**src/rtl/serial_pkg.sv**
```systemverilog
// Shared types and constants for the serial word receiver.
package serial_pkg;
    typedef enum logic {IDLE = 1'b0, SHIFT = 1'b1} tRxState;
    localparam int WORD36 = 36;
endpackage

```
**src/rtl/serial_rx_ctr.sv**
```systemverilog
// Loadable bit counter; last flags the position of the final bit of a word.
module serial_rx_ctr #(
    parameter int CW   = 6,
    parameter int TERM = 36
) (
    input  logic          clk,
    input  logic          rst_n,
    input  logic          load,
    input  logic          inc,
    input  logic          clr,
    output logic [CW-1:0] count,
    output logic          last
);
    always_ff @(posedge clk or negedge rst_n) begin
        if (!rst_n)    count <= '0;
        else if (load) count <= CW'(1);
        else if (clr)  count <= '0;
        else if (inc)  count <= count + 1'b1;
    end

    assign last = (count == CW'(TERM - 1));
endmodule

```
**src/rtl/serial_word_rx.sv**
```systemverilog
// Serial-to-parallel word receiver with output holding register and sticky errors.
// Define SERIAL_WORD_RX_PARITY_EN to add a trailing odd-parity bit and parity_err.
module serial_word_rx
    import serial_pkg::*;
#(
    parameter int WIDTH = WORD36
) (
    input  logic             clk,
    input  logic             rst_n,
    input  logic             shen,
    input  logic             sin,
    input  logic             frame,
    input  logic             lsbf,
    output logic [WIDTH-1:0] word,
    output logic             valid,
    input  logic             ready,
    output logic             busy,
    output logic             overrun,
    output logic             frame_err,
`ifdef SERIAL_WORD_RX_PARITY_EN
    output logic             parity_err,
`endif
    input  logic             clr_err
);
`ifdef SERIAL_WORD_RX_PARITY_EN
    localparam int NB = WIDTH + 1;
`else
    localparam int NB = WIDTH;
`endif
    localparam int CW = $clog2(NB + 1);

    tRxState          state;
    logic [WIDTH-1:0] shreg, ins;
    logic             lsbf_q, last;
    logic [CW-1:0]    count;
    logic             start, shifting, complete, dir;
    int               idx, pos;

    assign start    = shen & frame;
    assign shifting = (state == SHIFT) & shen & ~frame;
    assign complete = shifting & last;
    assign busy     = (state == SHIFT);

    serial_rx_ctr #(.CW(CW), .TERM(NB)) u_ctr (
        .clk   (clk),
        .rst_n (rst_n),
        .load  (start),
        .inc   (shifting & ~last),
        .clr   (complete),
        .count (count),
        .last  (last)
    );

    // A frame bit always starts from an empty register; the parity bit (idx==WIDTH) is not stored.
    always_comb begin
        dir = start ? lsbf : lsbf_q;
        idx = start ? 0 : int'(count);
        pos = dir ? idx : WIDTH - 1 - idx;
        ins = start ? '0 : shreg;
        for (int i = 0; i < WIDTH; i++)
            if (i == pos && idx < WIDTH) ins[i] = sin;
    end

    always_ff @(posedge clk or negedge rst_n) begin
        if (!rst_n) begin
            state      <= IDLE;
            shreg      <= '0;
            lsbf_q     <= 1'b0;
            word       <= '0;
            valid      <= 1'b0;
            overrun    <= 1'b0;
            frame_err  <= 1'b0;
`ifdef SERIAL_WORD_RX_PARITY_EN
            parity_err <= 1'b0;
`endif
        end else begin
            if (start) begin
                state  <= SHIFT;
                shreg  <= ins;
                lsbf_q <= lsbf;
            end else if (shifting) begin
                shreg <= ins;
                if (last) state <= IDLE;
            end

            if (complete && (!valid || ready)) begin
                word  <= ins;
                valid <= 1'b1;
            end else if (valid && ready) begin
                valid <= 1'b0;
            end

            // A new error in the same cycle as clr_err keeps the flag set.
            overrun    <= (complete & valid & ~ready) | (overrun & ~clr_err);
            frame_err  <= (start & (state == SHIFT)) | (frame_err & ~clr_err);
`ifdef SERIAL_WORD_RX_PARITY_EN
            parity_err <= (complete & ~(^{shreg, sin})) | (parity_err & ~clr_err);
`endif
        end
    end
endmodule

```
**config.mk**
```make
export PLATFORM = ihp-sg13g2
export DESIGN_NAME = serial_word_rx
export DESIGN_NICKNAME = d
export VERILOG_FILES = /design/src/rtl/serial_pkg.sv /design/src/rtl/serial_rx_ctr.sv /design/src/rtl/serial_word_rx.sv
export SDC_FILE = /design/constraint.sdc
export NUM_CORES = 1
export LEC_CHECK = 0
export BUFFER_PORTS_ARGS = -buffer_cell sg13g2_buf_2
export CAP_MARGIN = 20
export CORE_MARGIN = 22
export CORE_UTILIZATION = 40
export CTS_CLUSTER_SIZE = 7
export DETAILED_ROUTE_END_ITERATION = 10
export GPL_TIMING_DRIVEN = 0
export PLACE_DENSITY = 0.55
export SLEW_MARGIN = 5
export SYNTH_ARGS = -nofsm -noshare
export SYNTH_HDL_FRONTEND = slang
export SYNTH_HIERARCHICAL = 1
export SYNTH_SLANG_ARGS = --single-unit
export TNS_END_PERCENT = 100
```
**constraint.sdc**
```tcl
create_clock -name clk -period 1.61 [get_ports clk]
set_input_delay 0.161 -clock clk [delete_from_list [all_inputs] [get_ports clk]]
set_output_delay 0.161 -clock clk [all_outputs]
set_load 0.01 [all_outputs]
```
Word level (Yosys, flattened, before mapping)
Index checks and enable logic that the tools add are counted.
- add/sub/neg operators: 2
- magnitude comparators: 1
- equal/unequal tests: 36
- multiplexer cells: 50
- bitwise gates (word level): 16
- reduce and logical (&&, ||, !) cells: 46
- operators by type and width (kind ; count):
    $eq A6 B32 Y1 const A ; 16
    $eq A5 B32 Y1 const A ; 8
    $eq A4 B32 Y1 const A ; 4
    $eq A7 B32 Y1 const A ; 4
    $mux W36 ; 3
    $eq A3 B32 Y1 const A ; 2
    $mux W1 ; 42
    $logic_and A1 B1 Y1 ; 38
    $eq A2 B32 Y1 const A ; 1
    $logic_not A32 Y1 ; 1
    $mux W32 ; 1
    $mux W6 ; 4
    $and A1 B1 Y1 ; 10
    $sub A6 B6 Y7 const A ; 1
    $add A6 B1 Y6 const B ; 1
    $eq A6 B6 Y1 const B ; 1
    $lt A6 B6 Y1 const B ; 1
    $reduce_bool A2 Y1 ; 3
    $not A1 Y1 ; 4
    $reduce_bool A3 Y1 ; 1
    $or A1 B1 Y1 ; 2
    $reduce_and A2 Y1 ; 1
    $logic_not A1 Y1 ; 1
    $logic_or A1 B1 Y1 ; 1
- flip-flop bits (word level): 83
- input port bits: 8
- output and inout bits: 40
- logic and storage cells: 159

Logic depth before layout (Yosys ltp)
Gate-level depths: netlist (run 1).
- word-level depth: 9
- gate-level depth with buffers: 10
- depth with buffers taken out: 8

Modules after synthesis
Netlist (run 1), hierarchy kept.
- modules (own cells, without submodules) (module ; instances ; cells an instance ; area each (um^2) ; seq. area each (um^2)):
    serial_word_rx ; 1 ; 436 ; 7825.3 ; 3772.1
    serial_rx_ctr ; 1 ; 30 ; 524.4 ; 293.9

Worst setup path before layout (run 1)
No wires, ideal clock.
- path kind: flip-flop to flip-flop
- from: register u_ctr.count[2]
- to: register word[10]
- setup time: 122 ps
- data arrival time: 1237 ps
- required time: 1488 ps
- path slack: 251 ps
- cell stages (with the launch flop): 11
- buffers on the path: 3
- clock period less this slack: 1359 ps
- cells stage by stage: dfrbpq_1 -> inv_1 -> nand4_1 -> nor3_1 -> inv_1 -> or2_1 -> buf_1 -> nor2b_1 -> buf_8 -> buf_2 -> mux2_1
- elaborated cells between the ends (all ways): 10
- those cells by class: 1 x add/sub; 1 x order compare; 2 x eq/ne; 3 x mux; 1 x bitwise; 2 x reduce/logical
- RTL lines (what ; RTL line ; source):
    from (decl) ; serial_rx_ctr.sv:11 ; output logic [CW-1:0] count,
    from (signal assigned) ; serial_rx_ctr.sv:18 ; else if (inc) count <= count + 1'b1;
    $eq A6 B6 Y1 ; serial_rx_ctr.sv:21 ; assign last = (count == CW'(TERM - 1));
    via last ; serial_word_rx.sv:34 ; logic lsbf_q, last;
    $and A1 B1 Y1 ; serial_word_rx.sv:41 ; assign complete = shifting & last;
    $logic_and A1 B1 Y1 ; serial_word_rx.sv:86 ; if (complete && (!valid || ready)) begin
    to (signal assigned) ; serial_word_rx.sv:87 ; word <= ins;
    to (decl) ; serial_word_rx.sv:14 ; output logic [WIDTH-1:0] word,
The timed path passes the listed nets, and every way through them passes these cells.
A chain may end at the register's enable or synchronous reset.

Worst setup path in the final report (run 1)
- from: register u_ctr.count[3]
- to: register word[1]
- word-level cells in the longest chain between the ends: 6
- elaborated cells between the ends (all ways): 10
- those cells by class: 1 x add/sub; 1 x order compare; 2 x eq/ne; 3 x mux; 1 x bitwise; 2 x reduce/logical
- RTL lines (what ; RTL line ; source):
    $mux W6 ; serial_word_rx.sv:57 ; idx = start ? 0 : int'(count);
    $sub A6 B6 Y7 ; serial_word_rx.sv:58 ; pos = dir ? idx : WIDTH - 1 - idx;
    $mux W32 ; serial_word_rx.sv:58 ;
    $eq A2 B32 Y1 ; serial_word_rx.sv:61 ; if (i == pos && idx < WIDTH) ins[i] = sin;
    $logic_and A1 B1 Y1 ; serial_word_rx.sv:61 ;
    $mux W1 ; serial_word_rx.sv:61 ;
Several ways; a longest one is shown, not always the timed one.

==> metrics.txt, run 1 <==
Yosys reg bits 83; failing checks max-fanout violations; Num CTS Buffers 17; total gr overflow 0; r2r startpoint u_ctr/count[3]; Layout area overhead 21.3%; Final ANT Viol Nets 0; cell area after synthesis 8350 µm²; pwr dens 576 nW/µm²; first-pass GRT wire length 27,300 µm; post-synthesis sequential area ratio 48.7%; port buffer count 45; Syn. warnings 4; Max Root-Sink Buffers 2; Buf/Inv on CP 2; Metal2 wire length 8930 µm; RSZ-0062 raised after global routing yes; drt first-iter violations 167; Final min period 1.57 ns; final hold vios 0; Detailed Place HPWL approximately 13,000 µm; largest net degree at the start of global routing 17; Die Area 35,500 µm²; Final period util 97.4%; Synth Instances roughly 470; CTS tree built; fraction of layout cells with a size suffix above 1 18.6%; initial antenna violation count 0; max-fanout violation count 1; DRC viols 0; dpl cell area 9080 µm²; post-route cell area around 10,000 µm²; Worst-path clk slew approximately 0.030 ns; io pins 48; # Taps 0; Worst setup startpoint u_ctr/count[3]; Max VDD drop about 14,000 µV; Worst path top cell family by delay simple AND/OR/NAND/NOR gates; Initial Utilization approximately two fifths; Synthesized Nets around 470; Final setup viols 0; die height approximately 190 µm; Fin Clk Skew 0.00800 ns; Clock Latency Late Sink 0.30 ns; vias in the first global route 4,018; syn avg cell area 17.9 µm²; CP required 1.79 ns; DP Cell Count roughly 560; Pre-Repair DR Iteration Count 4; Clock Sinks 83; Wirelength per Cell 29.4 µm; leakage power 720 nW; Max stage delay on crit path ~0.24 ns; fin cells approximately 600; GRT Total Usage slightly below 7%; Worst Hold Class in2reg; Final nets a little under 600; core footprint 20,700 µm²; post-synth cell types 33; kind of critical path reg2reg; CP max stage cell nand3_1; # rows 38; Worst setup SP type flop; Hold Crit Start clr_err; CP Capture Type flop; crit-path cells buf_4 > buf_1 > nor2_1 > nand3_1 > nor3_1 > mux2_1 > mux2_1; clock root buffer buf_8; via/cell ratio 6.40; Ant. Diodes 0; WL final 17,600 µm; wire length on Metal3 around 8400 µm; Final Util 49.0%; Worst slew margin between 80% and 90%; Least-Margin Pin Slew 0.368 ns; final max-slew violation count 0; Die Wd 188 µm; total of max-cap violations 0; H-tree levels 4; outcome complete, but fails checks; worst-path maximum fanout 8; most frequent CP cell mux2_1; DR vias 3,827; Final TNS setup 0 ns; Placer Congestion 0.506; Metal4 wire length 320 µm; WP data arrival 1.75 ns; Achievable Freq 637 MHz
==> metal layers <==
layer / global-route usage (%) / share of wire [%] / up-vias
Metal3: 11.6 / 47 / 79
Metal1: - / - / 1941
Metal4: 0 / 1.8 / 0
Metal5: 0 / 0 / -
Metal2: 16.1 / 51 / 1807
==> timing repair <==
item                       in CTS  in global routing
setup endpoints to repair      42                 51
setup buffers                   7                  6
hold buffers                    0                  0
gates cloned                    0                  0
pin swaps                       8                  5
gates resized for setup        13                 17
==> power by group <==
part	internal (W)	switching (W)
Sequential	0.00290	0.0000471
Combinational	0.000280	0.000390
Clock	0.00151	0.000703
Total	0.00469	0.00114
==> flip-flops by register name (all words and copies together), names as in the netlist <==
| signal | count |
|---|---|
| busy | 1 |
| lsbf_q | 1 |
| shreg | 36 |
| frame_err | 1 |
| valid | 1 |
| u_ctr/count | 6 |
| overrun | 1 |
| word | 36 |
==> placed cells by master, fill, tap and decap left out, types with 9 or more instances in the layout <==
master and instances:
nor2_1 10, nand2b_1 13, mux2_1 66, inv_1 40
buf_16 17, dfrbpq_1 81, buf_4 14, nand2_1 17
and2_1 19, buf_2 56, buf_1 62, nand4_1 11
a21o_1 16, nand3_1 17, o21ai_1 55, buf_8 9
a21oi_1 32, or2_1 13
==> stage by stage <==
step	setup slack, ns	power (W)	hold WS, ns
6_report	0.0411	0.00583	0.0572
5_1_grt	-0.0710	0.00602	0.0511
4_1_cts	0.0100	0.00584	0.0386
3_5_place_dp	-0.212	0.00359	0.285
3_3_place_gp	0.0265	0.00355	0.281
2_1_floorplan	0.251	0.00338	0.258
==> kinds of logic after synthesis <==
| group | synth area share [%] |
|---|---|
| buffers and inverters | 7.67 |
| AND/OR/NAND/NOR | 14.7 |
| AO/OA/AOI/OAI | 13.4 |
| flip-flops | 48.7 |
| multiplexers | 14.3 |
| XOR/XNOR | 1.22 |
==> cell usage after synthesis, drive strengths merged <==
library cell / number / share of area (%)
a21o: 16 / 2.4
a21oi: 32 / 3.5
a221oi: 4 / 0.70
a22oi: 6 / 0.78
and2: 19 / 2.1
and3: 2 / 0.30
buf: 39 / 5.8
dfrbpq: 83 / 49
inv: 28 / 1.8
mux2: 66 / 14
nand2: 19 / 1.7
nand2b: 13 / 1.4
nand3: 17 / 1.8
nand3b: 7 / 1.1
nand4: 11 / 1.4
nor2: 11 / 1.0
nor2b: 3 / 0.33
nor3: 7 / 0.85
nor4: 4 / 0.65
o21ai: 55 / 6.0
or2: 13 / 1.4
or3: 4 / 0.61
xnor2: 4 / 0.70
xor2: 3 / 0.52
==> layout make-up <==
type | instances | area, µm²
buffer | 38 | 481
sequential | 83 | 4070
clock inverter | 13 | 70.8
inverter | 28 | 154
fill | 1227 | 10600
multi-input combinational | 316 | 3690
timing repair buffer | 103 | 914
clock buffer | 17 | 749
==> path summary, 6_finish.rpt <==
| path | endpoint | slack, ns | depth (start not counted) |
|---|---|---|---|
| setup reg to reg | word[1] | 0.04 | 7 |
| hold / removal | overrun | 0.06 | 4 |
| max in group asynchronous | shreg[0] | 0.88 | 4 |
| min in group asynchronous | word[28] | 0.39 | 3 |
| setup / recovery | word[1] | 0.04 | 7 |
| hold reg to reg | shreg[29] | 0.29 | 2 |
==> worst register-to-register path, delay by kind of cell, from the launching register on <==
family,cells,stage delay [ns]
AND/OR/NAND/NOR,3,0.67
buffers and inverters,2,0.23
flip-flops,1,0.22
multiplexers,2,0.33
No activity file was read; power rests on OpenSTA's default activity.
==> run 2, diff against run 1 <==
- CORE_MARGIN: 22 -> 20
==> run 2 against run 1 <==
Against the previous run: non-clock buffer count is 3 lower; clock power hardly changed; via count is 0.37% lower; largest power group unchanged; worst setup slack worse by 0.067 ns; sequential power hardly changed; the flow finishes with violations (max-fanout violations, negative setup slack); largest cell class unchanged; flip-flop and latch count stayed put.
==> metrics.txt, run 2 (synthesis results as in run 1) <==
outcome complete, but fails checks (unchanged); failing checks max-fanout violations, negative setup slack (was max-fanout violations); most frequent CP cell mux2_1 (unchanged); Worst slew margin 84.4% (was 85.3%); Final min period 1.64 ns (was 1.57 ns); CP required 1.79 ns (about the same); Detailed Place HPWL 13,400 µm (was 13,300 µm); WL final 17,500 µm (was 17,600 µm); first-pass GRT wire length 27,100 µm (was 27,300 µm); post-route cell area 10,100 µm² (about the same); Hold Crit Start clr_err (unchanged); NetSw 0.00112 W (was 0.00114 W); Clock Latency Late Sink 0.30 ns (about the same); Final setup viols 2 (was 0); Final Util 50.4% (was 49.0%); Max VDD drop 25,900 µV (was 14,400 µV); total of max-cap violations 0 (unchanged); # rows 37 (was 38); fillers 1,167 (was 1,227); Worst setup SP type flop (unchanged); CP Capture Type flop (unchanged); Worst Hold Class in2reg (unchanged); Least-Margin Pin Slew 0.391 ns (was 0.368 ns); internal power 0.00470 W (was 0.00469 W); # Taps 0 (unchanged); crit-path cells buf_8 > buf_1 > nor2_1 > nand3_1 > nor3_1 > mux2_1 > mux2_1 (was buf_4 > buf_1 > nor2_1 > nand3_1 > nor3_1 > mux2_1 > mux2_1); Layout area overhead 21.5% (was 21.3%); final hold vios 0 (unchanged); commonest non-fill, non-tap cell in the layout dfrbpq_1 (unchanged); fin cells 595 (was 598); Final ANT Viol Nets 0 (unchanged); clock root buffer buf_8 (unchanged); commonest cells after routing, fill and taps aside 80 x dfrbpq_1, 66 x mux2_1, 58 x buf_1, 57 x buf_2, 55 x o21ai_1 (was 81 x dfrbpq_1, 66 x mux2_1, 62 x buf_1, 56 x buf_2, 55 x o21ai_1); DRC viols 0 (unchanged); DP Cell Count 555 (was 556); Worst path top cell family by delay simple AND/OR/NAND/NOR gates (unchanged); Die Area 34,000 µm² (was 35,500 µm²); CTS tree built (unchanged); Max stage delay on crit path 0.29 ns (was 0.24 ns); worst r2r dst word[1] (unchanged); r2r startpoint u_ctr/count[4] (was u_ctr/count[3]); Num CTS Buffers 17 (unchanged); via/cell ratio 6.41 (was 6.40); wire length on Metal3 8000 µm (was 8360 µm); Final period util 102% (was 97.4%); vias in the first global route 4,013 (was 4,018); Worst-path clk slew 0.03 ns (about the same); total gr overflow 0 (unchanged); Sw Ratio 19.3% (was 19.5%); Metal4 wire length 699 µm (was 320 µm); Clock Sinks 83 (unchanged); Metal2 wire length 8780 µm (was 8930 µm); Seq pwr share 50.7% (was 50.6%); CP max stage cell nor3_1 (was nand3_1); Buf/Inv on CP 2 (unchanged); Placer Congestion 0.489 (was 0.506); largest registers shreg: 36 flops, word: 36 flops, u_ctr/count: 6 flops (unchanged); port buffer count 45 (unchanged); WHS Path Cells 4 (unchanged); DR vias 3,813 (was 3,827); io pins 48 (unchanged); Max Root-Sink Buffers 2 (unchanged); Setup WS post-layout -0.0257 ns (was 0.0411 ns); Initial Utilization 41.5% (was 40.4%); largest net degree at the start of global routing 17 (unchanged); hold path endpoint overrun (unchanged); Die Wd 184 µm (was 188 µm); fraction of layout cells with a size suffix above 1 19.7% (was 18.6%); Clock Power Share 37.8% (was 38.0%); Achievable Freq 611 MHz (was 637 MHz); Pre-Repair DR Iteration Count 4 (unchanged); Final nets 592 (was 595); drt first-iter violations 208 (was 167); R2R cell count 7 (unchanged); pwr dens 574 nW/µm² (was 576 nW/µm²); H-tree levels 4 (unchanged); max-fanout violation count 1 (unchanged); worst-path maximum fanout 8 (unchanged); Ant. Diodes 0 (unchanged); flop-to-flop setup slack -0.03 ns (was 0.04 ns); Fin Clk Skew 0.0132 ns (was 0.00800 ns); die height 184 µm (was 188 µm); dpl cell area 9080 µm² (about the same); Wirelength per Cell 29.4 µm (about the same); GRT Total Usage 7.08% (was 6.79%); core footprint 20,100 µm² (was 20,700 µm²); RSZ-0062 raised after global routing yes (unchanged); initial antenna violation count 0 (unchanged); final max-slew violation count 0 (unchanged); kind of critical path reg2reg (unchanged); leakage power 688 nW (was 720 nW); Logic pwr share 11.5% (about the same); WP data arrival 1.82 ns (was 1.75 ns)
[run 2: cell types whose count changed in the layout (fill, tap and decap cells not counted), sizes merged]
cell  previous run  this run
buf            158       155
[run 2: power groups by stage]
stage               Combinational, W  Clock [W]  Sequential (W)
finish                      0.000670    0.00220         0.00295
global route                0.000728    0.00232         0.00296
CTS                         0.000632    0.00224         0.00295
detailed placement          0.000618          0         0.00297
global placement            0.000568          0         0.00297
floorplan                   0.000420          0         0.00296
[run 2: worst max path at each step]
stage,startpoint,endpoint,slack (ns),depth (start not counted)
floorplan,u_ctr/count[2],word[10],0.25,10
global placement,u_ctr/count[4],word[10],-0.07,6
detailed placement,u_ctr/count[2],word[31],-0.25,11
CTS,u_ctr/count[4],word[1],-0.002,7
global route,u_ctr/count[4],word[2],-0.15,7
finish,u_ctr/count[4],word[1],-0.03,7
[run 2: cell type report]
| type | instances | area [µm²] | area share [%] |
|---|---|---|---|
| Multi-Input combinational cell | 316 | 3710 | 36.6 |
| Timing Repair Buffer | 100 | 905 | 8.93 |
| Buffer | 38 | 479 | 4.72 |
| Sequential cell | 83 | 4070 | 40.1 |
| Inverter | 28 | 154 | 1.52 |
| Clock buffer | 17 | 749 | 7.39 |
| Clock inverter | 13 | 70.8 | 0.698 |
[run 2: metal layers]
layer,track usage [%],part of all wire (%),up-vias
Metal5,0,0,-
Metal4,0.320,4.0,0
Metal1,-,-,1941
Metal2,17.1,50,1777
Metal3,11.5,46,95
[run 2: stage by stage]
stage	setup TNS [ns]	hold WS [ns]	worst slack [ns]	total power [W]
after CTS	-0.00203	0.0635	-0.00203	0.00582
after global placement	-0.0694	0.279	-0.0694	0.00354
after global routing	-0.338	0.0325	-0.148	0.00600
after detailed placement	-6.39	0.285	-0.252	0.00359
after floorplan	0	0.258	0.251	0.00338
final	-0.0496	0.0640	-0.0257	0.00582
[run 2: tightest hold or removal path: stages]
cell and delay [ns]:
buf_2 0.05, inv_1 0.04, nand2_1 0.04, o21ai_1 0.04
[run 2: repair_timing]
action,4_1_cts,5_1_grt
setup buffers,6,5
pin swaps,6,6
endpoints found under the setup margin,43,60
gates cloned,0,0
hold buffers,0,0
resized for setup,14,22
